## config.mk

```make
export PLATFORM = asap7
export DESIGN_NAME = sub_4bit_result_collector
export DESIGN_NICKNAME = d
export VERILOG_FILES = /design/src/rtl/sub_4bit_result_collector.sv
export SDC_FILE = /design/constraint.sdc
export NUM_CORES = 1
export LEC_CHECK = 0
export ABC_AREA = 1
export BUFFER_PORTS_ARGS = -buffer_cell BUFx4_ASAP7_75t_R
export CAP_MARGIN = 40
export CORE_UTILIZATION = 49
export CORNER = BC
export DETAILED_ROUTE_END_ITERATION = 7
export HOLD_SLACK_MARGIN = 8.0
export PLACE_DENSITY = 0.69
export SLEW_MARGIN = 20
export SYNTH_ARGS = -nofsm -noshare
export SYNTH_HDL_FRONTEND = slang
export SYNTH_SLANG_ARGS = --single-unit
```

## constraint.sdc

```tcl
# times in ps, capacitances in fF
create_clock -name clk -period 925 [get_ports clk]
set_input_delay 185 -clock clk [delete_from_list [all_inputs] [get_ports clk]]
set_output_delay 185 -clock clk [all_outputs]
set_load 2 [all_outputs]
```

## src/rtl/sub_4bit_result_collector.sv

```systemverilog
// rtl/sub_4bit_result_collector.sv - buffers 4-bit subtractor results in a FIFO and keeps sum/overflow statistics
module sub_4bit_result_collector #(
  parameter int DEPTH = 4,
  parameter int CNT_W = 8
) (
  input  logic                     clk,
  input  logic                     rst,
  input  logic                     in_valid,
  input  logic [3:0]               in_diff,
  input  logic                     in_ovf,
  output logic                     in_ready,
  output logic                     out_valid,
  input  logic                     out_ready,
  output logic [3:0]               out_diff,
  output logic                     out_ovf,
  input  logic                     clear,
  output logic [7:0]               sum,
  output logic [CNT_W-1:0]         ovf_count,
  output logic                     ovf_sticky,
  output logic [$clog2(DEPTH):0]   count
);

  localparam int AW = $clog2(DEPTH);
  localparam logic [AW:0] FULL_CNT = (AW+1)'(DEPTH);

  logic [4:0]    mem [DEPTH];
  logic [AW-1:0] wr_ptr;
  logic [AW-1:0] rd_ptr;
  logic          accept;
  logic          pop;
  logic [8:0]    sum_ext;
  logic [7:0]    sum_next;

  // Handshake flags come only from registered occupancy, so there is no comb path from out_ready to in_ready.
  assign in_ready  = (count != FULL_CNT);
  assign out_valid = (count != '0);
  assign accept    = in_valid & in_ready;
  assign pop       = out_valid & out_ready;
  assign out_diff  = mem[rd_ptr][3:0];
  assign out_ovf   = mem[rd_ptr][4];

  always_ff @(posedge clk or posedge rst) begin
    if (rst) begin
      for (int i = 0; i < DEPTH; i++) mem[i] <= '0;
      wr_ptr <= '0;
      rd_ptr <= '0;
      count  <= '0;
    end else begin
      if (accept) begin
        mem[wr_ptr] <= {in_ovf, in_diff};
        wr_ptr      <= wr_ptr + AW'(1);
      end
      if (pop) rd_ptr <= rd_ptr + AW'(1);
      case ({accept, pop})
        2'b10:   count <= count + (AW+1)'(1);
        2'b01:   count <= count - (AW+1)'(1);
        default: count <= count;
      endcase
    end
  end

  // 9-bit add exposes signed overflow as a mismatch between the top two bits.
  always_comb begin
    sum_ext  = {sum[7], sum} + {{5{in_diff[3]}}, in_diff};
    sum_next = sum_ext[7:0];
    if (sum_ext[8] != sum_ext[7]) sum_next = sum_ext[8] ? 8'h80 : 8'h7f;
  end

  always_ff @(posedge clk or posedge rst) begin
    if (rst) begin
      sum        <= '0;
      ovf_count  <= '0;
      ovf_sticky <= 1'b0;
    end else if (clear) begin
      sum        <= '0;
      ovf_count  <= '0;
      ovf_sticky <= 1'b0;
    end else if (accept) begin
      sum <= sum_next;
      if (in_ovf) begin
        if (!(&ovf_count)) ovf_count <= ovf_count + CNT_W'(1);
        ovf_sticky <= 1'b1;
      end
    end
  end

endmodule
```

Yosys cells after proc, flatten, opt, wreduce, memory -nomap -nowiden
Index checks and enable logic that the tools add are counted.

Bits of input ports: 10. Output and inout bits: 27. Flip-flop bits (word level): 44. Logic and storage cells: 54.

Reductions and logical operators: 8. Muxes and demuxes: 18. Eq/ne operators: 5. Magnitude comparators: 3. Bitwise gates (word level): 4. Add/sub/neg operators: 6.

Operators with widths (number): $mux W8 (8); $bwmux W20 (1); $mux W5 (3); $bmux W5 S2 (1); $demux W5 S2 (1); $add A8 B4 Y9 (1); $add A8 B1 Y8 const B (1); $reduce_and A8 Y1 (1); $ge A3 B3 Y1 const B (2); $not A2 Y3 (2); $pmux W3 S2 (1); $reduce_bool A2 Y1 (3); $add A2 B1 Y2 const B (2); $add A3 B1 Y3 const B (1); $lt A3 B1 Y1 const B (1); $mux W1 (3); $ne A3 B3 Y1 const B (1); $reduce_and A3 Y1 (1); $reduce_bool A3 Y1 (1); $sub A3 B1 Y3 const B (1); $and A1 B1 Y1 (2); $eq A2 B1 Y1 const B (1); $eq A2 B2 Y1 const B (1); $ne A2 B2 Y1 const B (1); other kinds (3) (3).

Depth between registers and ports, before layout
Gate-level depths: netlist of the first run.

Word-level depth: 6. Mapped depth: 13. Mapped depth without buffers: 13.

Worst setup path before layout of the first run
OpenSTA, ideal clock, no wires.

Path kind: input -> register. Start: in in_diff[3]. End: reg sum[6]. Path slack: 491.0 ps. Required time: 909.9 ps. Stages: 12. Arrival: 418.9 ps. Path buffers: 1. Library setup time: 15.1 ps. Cell sequence: BUFx2 INVx2 NAND2x1 AND2x2 AND2x2 AO21x1 FAx1 AND2x2 INVx1 AND2x2 OAI21x1 OAI21x1.

Word-level cells in the longest chain between the ends: 5.

RTL lines: start, declared (RTL line 9) `input logic [3:0] in_diff,`; $add A8 B4 Y9 (*) (RTL line 64) `sum_ext = {sum[7], sum} + {{5{in_diff[3]}}, in_diff};`; $mux W8 / $ne A1 B1 Y1 (equally long branches) (RTL line 66) `if (sum_ext[8] != sum_ext[7]) sum_next = sum_ext[8] ? 8'h80 : 8'h7f;`; $mux W8 (*) (RTL line 66); $mux W8 (*) (RTL line 78) `end else if (accept) begin`; $mux W8 (*) (RTL line 74) `end else if (clear) begin`; end signal, assigned (RTL line 79) `sum <= sum_next;`; end, declared (RTL line 17) `output logic [7:0] sum,`.

Mark *: on every way between the ends. The rest lies on a longest branch, timed or not. The select of a mux whose other input is x is not followed. A chain may end at the register's enable or synchronous reset.

Worst setup path after layout of the first run
Start: in in_diff[2]. End: reg sum[5].

Same word-level chain as after synthesis.

==> results of run 1 <==
## synthesized netlist by cell type (all sizes together)
cell / n / area [um^2]
AND2: 9 / 0.787
AND3: 2 / 0.175
AND4: 1 / 0.102
AO21: 43 / 3.76
AO22: 2 / 0.262
AO31: 1 / 0.233
AO32: 2 / 0.233
AOI21: 2 / 0.233
AOI22: 1 / 0.146
BUF: 9 / 0.991
DFFASRHQN: 44 / 16.7
FA: 2 / 0.408
INV: 41 / 1.87
NAND2: 51 / 5.04
NOR2: 25 / 2.30
OA21: 14 / 1.43
OAI21: 24 / 2.80
OR4: 1 / 0.102
TIEHI: 1 / 0.0437
XNOR2: 5 / 0.802
XOR2: 10 / 1.60
## state kept, by name, summed over array words and instances (netlist names)
name,cells
mem,20
ovf_count,8
sum,8
count,3
rd_ptr,2
wr_ptr,2
ovf_sticky,1
## worst max-delay path, stage by stage
cell and delay, ps:
BUFx4_ASAP7_75t_R 19, INVx1_ASAP7_75t_R 15, NOR2x1_ASAP7_75t_R 12, AOI21x1_ASAP7_75t_R 15
INVx1_ASAP7_75t_R 11, AND2x2_ASAP7_75t_R 19, AO21x1_ASAP7_75t_R 19, FAx1_ASAP7_75t_R 58
AND2x2_ASAP7_75t_R 26, INVx1_ASAP7_75t_R 9, AND2x2_ASAP7_75t_R 25, OAI21x1_ASAP7_75t_R 12
OAI21x1_ASAP7_75t_R 9
## through the flow
stage	instance area (um^2)	utilization, %	total power (W)	cells
after CTS	47.3	59.2	0.000414	435
after global routing	47.3	59.2	0.000428	435
after floorplan	41.9	-	0.000332	333
after detailed placement	46.6	58.3	0.000375	427
after global placement	46.6	58.3	0.000373	427
final	47.3	59.2	0.000411	435
## layer usage
metal | track usage, % | up-vias | wire (um)
M7 | 0 | - | 0
M6 | 0 | 0 | 0
M5 | 2.08 | 0 | 21
M4 | 2.30 | 29 | 44
M3 | 13.4 | 108 | 321
M2 | 16.4 | 1458 | 272
M1 | - | 1029 | -
## power by group through the flow
stage / registers (W) / logic [W] / clock network, W
after floorplan: 0.000134 / 0.000198 / 0
after global placement: 0.000144 / 0.000230 / 0
after detailed placement: 0.000144 / 0.000231 / 0
after CTS: 0.000142 / 0.000232 / 0.0000403
after global routing: 0.000144 / 0.000242 / 0.0000421
final: 0.000141 / 0.000230 / 0.0000396
## area by class of cell
cell class                      count  area [um^2]  share of cell area [%]
Tie cell                           44         1.92                    4.07
Multi-Input combinational cell    195         20.4                    43.2
Clock inverter                      2        0.175                   0.370
Clock buffer                        6        0.539                    1.14
Sequential cell                    44         16.7                    35.3
Inverter                           41         1.87                    3.95
Tap cell                           66         1.92                    4.07
Timing Repair Buffer               37         3.76                    7.95
## final timing paths
check,startpoint,end,slack (ps),depth (start not counted)
hold / removal,mem[14],mem[14],49,2
hold reg to reg,mem[14],mem[14],49,2
setup / recovery,in_diff[2],sum[5],516,13
setup reg to reg,sum[0],sum[5],620,13
max in group asynchronous,rst,mem[1],721,3
min in group asynchronous,rst,sum[7],170,3
## logic make-up after synthesis
family	share of synthesized area, %
adder cells (fa/ha/maj)	1.02
AO/OA/AOI/OAI	22.7
buffers and inverters	7.14
flip-flops	41.7
other	0.109
AND/OR/NAND/NOR	21.3
XOR/XNOR	6.01
==> flow_results.org, run 1 <==
** Run status
- The run finished with clean final reports.

** CTS
- Clk Tree Root Cell :: BUFx2_ASAP7_75t_R
- In this run, CTS created clock tree buffers numbering 5.
- H-tree level count :: 2
- The tree built by TritonCTS fans out to 44 sinks.
- After clock tree synthesis, the clock-pin slew on the worst setup and hold paths is approximately 33 ps.
- Number of hold buffers added after cts :: 0
- Number of buffers on the longest clock path :: 2
- Number of cells upsized or downsized after cts :: 0
- TritonCTS clock tree :: built
- The later pin in the worst-skew pair is clocked with a latency of 43 ps.
- Post-CTS setup repair buffer count :: 0

** Setup path
- Startpoint kind of the worst setup timing path :: input pin
- Path type of the worst setup path :: input pin to flop
- Worst Setup End Kind :: flop
- STA puts the critical path data arrival time at between 400 and 500 ps.
- At the worst endpoint, the required time is about 950 ps.
- Largest fanout on the critical path :: 6

** Floorplanning
- Starting density of the core :: approximately 50%
- Core region area :: approximately 80 um^2
- In this run the vertical extent of the chip is around 11 um.
- Measured along the x axis, the die boundary spans between 10 and 15 um.
- Area of the die :: 122 um^2
- The floorplan has 33 rows.
- Io pins :: 37

** Detailed routing
- In the routed layout, each cell is associated on average with a via count of 6.03.
- Total wire length after detailed routing :: around 660 um
- For this run, design rule violations remaining after detail routing come to 0.
- The routed layout has roughly 2600 vias.
- First-pass DRT Iterations :: 4
- Violation count after the first detailed-routing iteration :: 44
- Post-DRT Antenna Nets :: 0
- Dividing the detail-routed wire length by the instance count gives between 1.5 and 2 um.

** Timing
- Timing-limited maximum frequency :: 2440 MHz
- Remaining max-slew budget at the tightest pin :: roughly 66%
- Final critical-path share of the clock period :: between 40% and 50%
- Unrepaired setup endpoints after global routing :: false
- Number of hold-slack violations in the final timing report :: 0
- Final critical path time including I/O delays and setup :: approximately 410 ps
- Final max-slew violation count :: 0
- Setup violations, final :: 0
- For the pin with the worst max-slew slack, the measured transition is ~110 ps.
- Skew final :: around 4.4 ps
- Across all hold checks on the routed design, the worst slack comes to 49.1 ps.
- In the final timing run, aggregate negative setup slack is 0 ps.
- Worst path setup slack after routing :: between 500 and 600 ps

** Power
- Largest vdd supply drop :: 1830 uV
- Internal portion of total power :: approximately 0.00024 W
- Clock network fraction of total power :: a little under a tenth
- Part of the power in registers :: between 30% and 40%
- Of the total power, combinational logic draws a little under three fifths.
- Leakage power of the design :: 23.9 nW
- Net Switching :: 0.000169 W
- Dividing total power by cell area gives a power density of 8700 nW/um^2.
- Switching part of the total power :: between 40% and 50%

** Final layout
- Most frequent cells in the layout :: DFFASRHQNx1_ASAP7_75t_R, TIEHIx1_ASAP7_75t_R, AO21x1_ASAP7_75t_R, NAND2x1_ASAP7_75t_R, INVx1_ASAP7_75t_R
- The area growth from synthesis to layout is 18.2%.
- Final layout net count :: 380
- Share of cells above drive strength 1 :: about 27%
- Filler Cells Inserted :: just under 500
- Antenna diode instance count :: 0

** Placement
- At the end of routability-driven placement, the weighted congestion stood at approximately 0.52.
- Estimated wirelength of the detail-placed design :: around 490 um
- Worst Setup Slack post-DPL :: 473 ps
- The count of buffers added on input and output ports is 36.

** Yosys
- After technology mapping, the gate count stands at 290.
- Average instance area after synthesis :: 0.138 um^2
- In this run the cell area of the synthesized design comes to roughly 40 um^2.
- Number of distinct standard cells referenced by the synthesized netlist :: 27
- The synthesized design contains between 40 and 50 register bits.
- Sequential cells were found to cover roughly two fifths of the synthesized design area.
- Count of warnings emitted by yosys :: 1

** Global route
- Overall routing resource usage :: ~7%
- First-pass GRT wire length :: between 1000 and 1500 um
- Vias in the first global route :: roughly 2400
- Entering global routing, the biggest net connects between 40 and 50 pins.
- Global routing finished with a remaining overflow of 0.

** Flow run
- Count of maximum capacitance violations :: 0

** Min path
- The worst hold path belongs to the class flop to flop.
Power figures use the tool's default switching activity.
==> inputs of run 2 (changes only) <==
PLACE_DENSITY = 0.71   (was 0.69)
clock period = 370 ps   (was 925 ps; I/O delays follow)
==> flow_results.org, run 2 (synthesis results as in run 1) <==
** Power
- IR analysis of the VDD net gives a maximum drop of ~4800 uV.
- Power density over cell area :: roughly 21000 nW/um^2
- For this design the static power due to leakage is 23.7 nW.
- Overall power consumption after layout is estimated at between 0.001 and 0.0015 W.

** Placement
- Placed insts :: 427
- Once detailed placement completed, the half-perimeter wirelength came to 492 um.
- The count of buffers added on input and output ports is 36.
- Before CTS, the worst setup slack after placement is slightly below 30 ps.
- Routability-driven placement finished with a final weighted congestion of ~0.54.

** Detailed routing
- Sum of routed wire segments on M2 :: ~260 um
- For this run, the detailed router's first-pass iteration total came to 3.
- The count of nets left with antenna violations once routing finished came out at 0.
- DR WL M3 :: around 330 um
- Drt via density :: between 6 and 7
- Via count :: 2650
- Total wire length after detailed routing :: between 600 and 700 um
- Summed over all nets, wire length on M4 after detailed routing comes to about 44 um.
- Routed wirelength normalized by instance count :: 1.52 um
- Violation count after the first detailed-routing iteration :: a little under 70
- After detailed routing, the number of remaining DRC violations is 0.

** Timing
- Final critical-path share of the clock period :: between 80% and 90%
- Across all setup checks in the final design, the least slack found is 65.7 ps.
- Setup repair after global routing left no endpoint under its margin.
- The clock period could shrink to between 300 and 400 ps.
- After routing, the total negative slack on setup checks comes to 0 ps.
- Final max-slew violation count :: 0
- For the final database, setup skew stands at between 3 and 4 ps.
- Worst hold margin :: just under 50 ps
- The total count of hold-check failures in the final report is 0.
- Setup violations remaining at the end of the flow were counted as 0.
- Slew at the pin closest to its max-slew limit :: 131 ps
- Headroom to the max-slew limit came out at between 50% and 60%.
- For this run, the top clock speed supported by timing is 3290 MHz.

** CTS
- Post-CTS setup repair buffer count :: 0
- The later pin in the worst-skew pair is clocked with a latency of about 39 ps.
- H-tree level count :: 2
- Once the clock tree was built, the resizer swapped 0 gates to a different size.
- Number of hold buffers added after cts :: 0
- In this run, CTS created clock tree buffers numbering 5.
- TritonCTS clock tree :: built
- After clock tree synthesis, the clock-pin slew on the worst setup and hold paths is 28 ps.
- Clk Tree Root Cell :: BUFx2_ASAP7_75t_R
- Count of clock tree sinks :: 44
- No sink is reached through more buffers than the 2 on the longest clock path.

** Global route
- Overall routing resource usage :: under 10%
- The number of global-route vias before repair came to about 2500.
- Global routing finished with a remaining overflow of 0.
- The first global-routing pass estimated about 1100 um of wire.
- Maximum number of pins on one net before global-route repair :: 45

** Final layout
- Antenna diode instance count :: 0
- mem holds more flip-flops than any other register.
- Most frequent cells in the layout :: DFFASRHQNx1_ASAP7_75t_R, TIEHIx1_ASAP7_75t_R, AO21x1_ASAP7_75t_R, NAND2x1_ASAP7_75t_R, INVx1_ASAP7_75t_R
- Share of cells above drive strength 1 :: between 20% and 30%
- The register with the most flip-flops in the layout has 20 of them.
- Final layout net count :: between 300 and 400
- Count of placed standard cells in the final layout, fillers left out :: approximately 430
- Largest registers in the final layout :: mem x20, ovf_count x8, sum x8
- Compared with the post-synthesis result, the final layout area differs by 17.5%.

** Floorplanning
- Io pins :: 37
- The die covers between 100 and 150 um^2.
- # rows :: 33
- Die height :: about 11 um
- Starting density of the core :: 50.1%
- Horizontal die dimension :: 11.0 um
- After floorplanning, the core was sized to cover 79.9 um^2.

** Run status
- The flow ran to the end, and the final reports show no timing, DRC or antenna violations.

** Setup path
- The critical path is of the flop to flop type.
- Worst Setup End Kind :: flop
- STA puts the critical path data arrival time at approximately 330 ps.
- Critical path data required time :: ~400 ps
- The worst setup path is launched from a flop.
- RR Startpoint :: sum[0]
- Beginning of the critical path :: sum[0]
- Of all nets on the critical path, the largest fanout is 5.

** Flow run
- Count of maximum capacitance violations :: 0

** Min path
- The startpoint identified for the worst hold timing path is mem[10].
- The min-delay analysis places its worst path in the category flop to flop.
[run 2: final timing paths]
path / endpoint / slack [ps] / cells after the start
setup / recovery: sum[5] / 66 / 13
hold / removal: mem[10] / 48 / 2
setup reg to reg: sum[5] / 66 / 13
hold reg to reg: mem[10] / 48 / 2
max in group asynchronous: sum[0] / 269 / 3
min in group asynchronous: ovf_count[3] / 60 / 3
[run 2: per-layer routing]
layer | share of wire [%] | up-vias | track usage, %
M7 | 0 | - | 0
M6 | 0 | 0 | 0
M5 | 2.7 | 0 | 1.57
M4 | 6.7 | 26 | 2.14
M3 | 50 | 103 | 13.9
M2 | 40 | 1494 | 15.3
M1 | - | 1027 | -
[run 2: layout make-up]
cell class,count,area [um^2]
Sequential cell,44,16.7
Clock buffer,5,0.365
Tie cell,44,1.92
Tap cell,66,1.92
Multi-Input combinational cell,195,20.4
Timing Repair Buffer,37,3.76
Clock inverter,1,0.0729
Fill cell,474,32.8
Inverter,41,1.87
[run 2: worst max-delay path, cell delays in order, from the launching register on]
cell	delay, ps
DFFASRHQNx1_ASAP7_75t_R	48
INVx1_ASAP7_75t_R	14
NAND2x1_ASAP7_75t_R	15
OAI21x1_ASAP7_75t_R	11
AOI21x1_ASAP7_75t_R	13
INVx1_ASAP7_75t_R	11
AND2x2_ASAP7_75t_R	19
AO21x1_ASAP7_75t_R	18
FAx1_ASAP7_75t_R	57
AND2x2_ASAP7_75t_R	26
INVx1_ASAP7_75t_R	9
AND2x2_ASAP7_75t_R	26
OAI21x1_ASAP7_75t_R	12
OAI21x1_ASAP7_75t_R	10
[run 2: through the flow]
| stage | utilization, % | instance area (um^2) |
|---|---|---|
| after floorplan | - | 41.9 |
| after global placement | 58.3 | 46.6 |
| after detailed placement | 58.3 | 46.6 |
| after CTS | 58.9 | 47.0 |
| after global routing | 58.9 | 47.0 |
| final | 58.9 | 47.0 |
[run 2: report_power, final]
part	leakage (nW)	internal, W	switching [W]
Sequential	5.01	0.000269	0.0000853
Clock	0.266	0.0000200	0.0000558
Combinational	18.4	0.000304	0.000272
==> inputs of run 3 (changes only) <==
ABC_AREA = 0   (was 1)
clock period = 260 ps   (was 370 ps; I/O delays follow)
==> flow_results.org, run 3 <==
** Run status
- The flow ran to the end, but the final reports show violations.
- Violations in the final reports :: negative setup slack

** Yosys
- DFFASRHQNx1_ASAP7_75t_R is the most common cell in the netlist.
- Share of synthesized area occupied by flip-flops and latches :: roughly 43%
- The netlist uses 34 different library cells.
- Synthesis produced around 290 cells.
- Post-synthesis sequential element count :: between 40 and 50
- Share of the synthesized area in the top cell type :: a little over two fifths
- Cell accounting for the most synthesized area :: DFFASRHQNx1_ASAP7_75t_R
- Most used DFF post-synth :: DFFASRHQNx1_ASAP7_75t_R
- For this run, the number of Yosys warnings is 1.
- After synthesis the cells add up to between 30 and 40 um^2.
- After synthesis, the most frequently instantiated cells are DFFASRHQNx1_ASAP7_75t_R, INVx1_ASAP7_75t_R, NAND2x1_ASAP7_75t_R.
- After synthesis, the cell types taking the most area are DFFASRHQNx1_ASAP7_75t_R, NAND2x1_ASAP7_75t_R, OA21x2_ASAP7_75t_R, AO21x1_ASAP7_75t_R, INVx1_ASAP7_75t_R.
- Average instance area after synthesis :: 0.136 um^2
- In the synthesized netlist the async set-or-reset flop fraction comes to 100%.

** Setup path
- RR Startpoint :: sum[2]
- The worst setup path is captured at a flop.
- STA classifies the critical path startpoint as a flop.
- STA puts the critical path data required time at 287 ps.
- Critical Path AT :: 302 ps
- Path type of the worst setup path :: flop to flop
- Of all nets on the critical path, the largest fanout is 6.
- Beginning of the critical path :: sum[2]

** Timing
- Timing would allow up to 3640 MHz.
- Worst path setup slack after routing :: -14.6 ps
- Final max-slew violation count :: 0
- Setup repair after global routing could not meet its margin everywhere.
- At the pin with the least slew margin, the transition time is roughly 100 ps.
- Skew final :: slightly below 4 ps
- Number of hold-slack violations in the final timing report :: 0
- Remaining max-slew budget at the tightest pin :: 67.3%
- Final critical path time including I/O delays and setup :: between 200 and 300 ps
- Final critical-path share of the clock period :: 106%
- Setup violations remaining at the end of the flow were counted as 6.

** Final layout
- The register with the most flip-flops in the final layout is mem.
- For this run, the post-layout net count is 390.
- Fill cells in the final layout number ~430.
- Count of placed standard cells in the final layout, fillers left out :: between 400 and 500
- Layout Utilization :: between 60% and 70%
- The register with the most flip-flops in the layout has 20 of them.
- In the final layout, the registers with the most flip-flops are mem x20, ovf_count x8, sum x8.
- Antenna diode instance count :: 0
- From synthesis to final layout, the design area changed by 22.1%.
- After routing the design area is ~48 um^2.
- Share of cells above drive strength 1 :: approximately 34%
- The library cells used most frequently in the layout, excluding fill and tap cells, are DFFASRHQNx1_ASAP7_75t_R, TIEHIx1_ASAP7_75t_R, INVx1_ASAP7_75t_R, NAND2x1_ASAP7_75t_R, BUFx4_ASAP7_75t_R.

** Global route
- Total global routing overflow :: 0
- Vias in the first global route :: 2609
- Overall routing resource usage :: 7.51%
- Entering global routing, the biggest net connects 45 pins.
- First-pass GRT wire length :: around 1200 um

** CTS
- CTS buffer count :: 5
- The clock drives 44 sinks.
- Clock transition at the register clock pins on the worst setup and hold paths after CTS :: between 20 and 30 ps
- Counting along the longest clock path gives a buffer depth of 2.
- TritonCTS clock tree :: built
- The H-tree was split into 2 levels.
- Clock Latency Late Sink :: between 30 and 40 ps
- The root buffer cell chosen for the clock tree is BUFx2_ASAP7_75t_R.
- Number of hold buffers added after cts :: 0

** Placement
- Once placement finished, the instance area stood at ~47 um^2.
- Routability-driven placement finished with a final weighted congestion of 0.508.
- After legalization and detailed placement, the total HPWL measured around 530 um.
- # port buffers :: 36
- Before CTS, the worst setup slack after placement is -37.9 ps.
- Once placement completed, the tool counted placed cells totaling 432.

** Detailed routing
- Summing over every cut layer, the via total after detailed routing is 2765.
- Number of remaining DRC errors :: 0
- In the routed layout, each cell is associated on average with a via count of 6.28.
- Total wire length after detailed routing :: 715 um
- For this block, the initial DRC count from the detailed router was between 100 and 150.
- For this run, the detailed router's first-pass iteration total came to 2.
- Post-DRT Antenna Nets :: 0
- Dividing the detail-routed wire length by the instance count gives ~1.6 um.

** Floorplanning
- 37 I/O pins were placed.
- The die covers between 100 and 150 um^2.
- # rows :: 32
- In this run the standard cell core region covers about 77 um^2.
- Starting density of the core :: between 50 and 60%
- The die is 10.9 um wide.
- Die height :: approximately 11 um

** Power
- Power Total :: roughly 0.0014 W
- For this design the static power due to leakage is roughly 25 nW.
- Largest vdd supply drop :: 7230 uV
- Power spread over the standard cell area amounts to between 20000 and 30000 nW/um^2.

** Min path
- The worst hold path begins at clear.
- Hold Path Class :: input pin to flop

** Flow run
- Across the run, the number of max-cap violations was 0.
[run 3: cell types whose count changed in the layout (fill, tap and decap cells not counted), moves of 10 or more]
cell	previous run	this run
OAI21x1_ASAP7_75t_R	24	1
BUFx3_ASAP7_75t_R	1	20
AO21x1_ASAP7_75t_R	43	25
OR3x1_ASAP7_75t_R	0	14
NOR2x1_ASAP7_75t_R	23	12
OA21x2_ASAP7_75t_R	14	25
NAND2x2_ASAP7_75t_R	10	0
[run 3: timing repair]
item / CTS / global route
pin swaps: 1 / 0
gates resized for setup: 3 / 0
setup buffers: 2 / 1
endpoints found under the setup margin: 6 / 6
endpoints found under the hold margin: 0 / 0
[run 3: layout make-up]
class / instances / area, um^2 / share of cell area, %
repair buffers: 58 / 5.72 / 12.0
clock buffers: 5 / 0.365 / 0.767
multi-input cells: 182 / 19.0 / 40.0
tie cells: 44 / 1.92 / 4.05
inverters: 43 / 1.97 / 4.14
well taps: 64 / 1.87 / 3.93
flip-flops and latches: 44 / 16.7 / 35.1
[run 3: logic make-up (layout without fill, tap and decap cells)]
group / after synthesis / in the layout / synth area share, %
and+or+nand+nor: 93 / 93 / 21.9
AOI/OAI and AO/OA: 75 / 75 / 20.7
buffers and inverters: 59 / 106 / 8.51
DFF: 44 / 44 / 42.9
xor gates and xnor gates: 11 / 11 / 4.53
adders and majority gates: 3 / 3 / 1.39
other: 1 / 44 / 0.112
[run 3: per-stage QoR]
stage	TNS (ps)	hold WS (ps)
global route	-101	22.3
finish	-62.7	24.7
floorplan	-142	38.1
detailed placement	-205	41.1
CTS	-58.1	24.0
global placement	-166	39.4
[run 3: per-layer routing]
metal	GRT usage (%)	wire, um
M5	2.47	24
M7	0	0
M4	1.67	50
M6	0	0
M2	16.7	270
M3	15.6	369
[run 3: critical path, stage by stage (launching register included)]
cell and delay (ps):
DFFASRHQNx1_ASAP7_75t_R 51, INVx2_ASAP7_75t_R 13, OAI22x1_ASAP7_75t_R 11, OA21x2_ASAP7_75t_R 21
OR4x1_ASAP7_75t_R 25, AOI22x1_ASAP7_75t_R 14, FAx1_ASAP7_75t_R 31, BUFx3_ASAP7_75t_R 18
NAND2x1_ASAP7_75t_R 12, AND3x4_ASAP7_75t_R 23, BUFx6f_ASAP7_75t_R 15, AND3x1_ASAP7_75t_R 18
OR3x1_ASAP7_75t_R 11
[run 3: power breakdown]
| part | switching [W] | internal, W |
|---|---|---|
| clock | 0.0000729 | 0.0000263 |
| sequential | 0.0000924 | 0.000370 |
| combinational | 0.000344 | 0.000445 |
| total | 0.000510 | 0.000841 |
[run 3: path summary, 6_finish.rpt]
kind	to	slack, ps	depth (start not counted)
max in group asynchronous	ovf_count[0]	188	3
max	sum[4]	-15	12
min	ovf_count[7]	25	2
min in group asynchronous	ovf_count[5]	45	3
min reg2reg	ovf_sticky	41	1
max reg2reg	sum[4]	-15	12
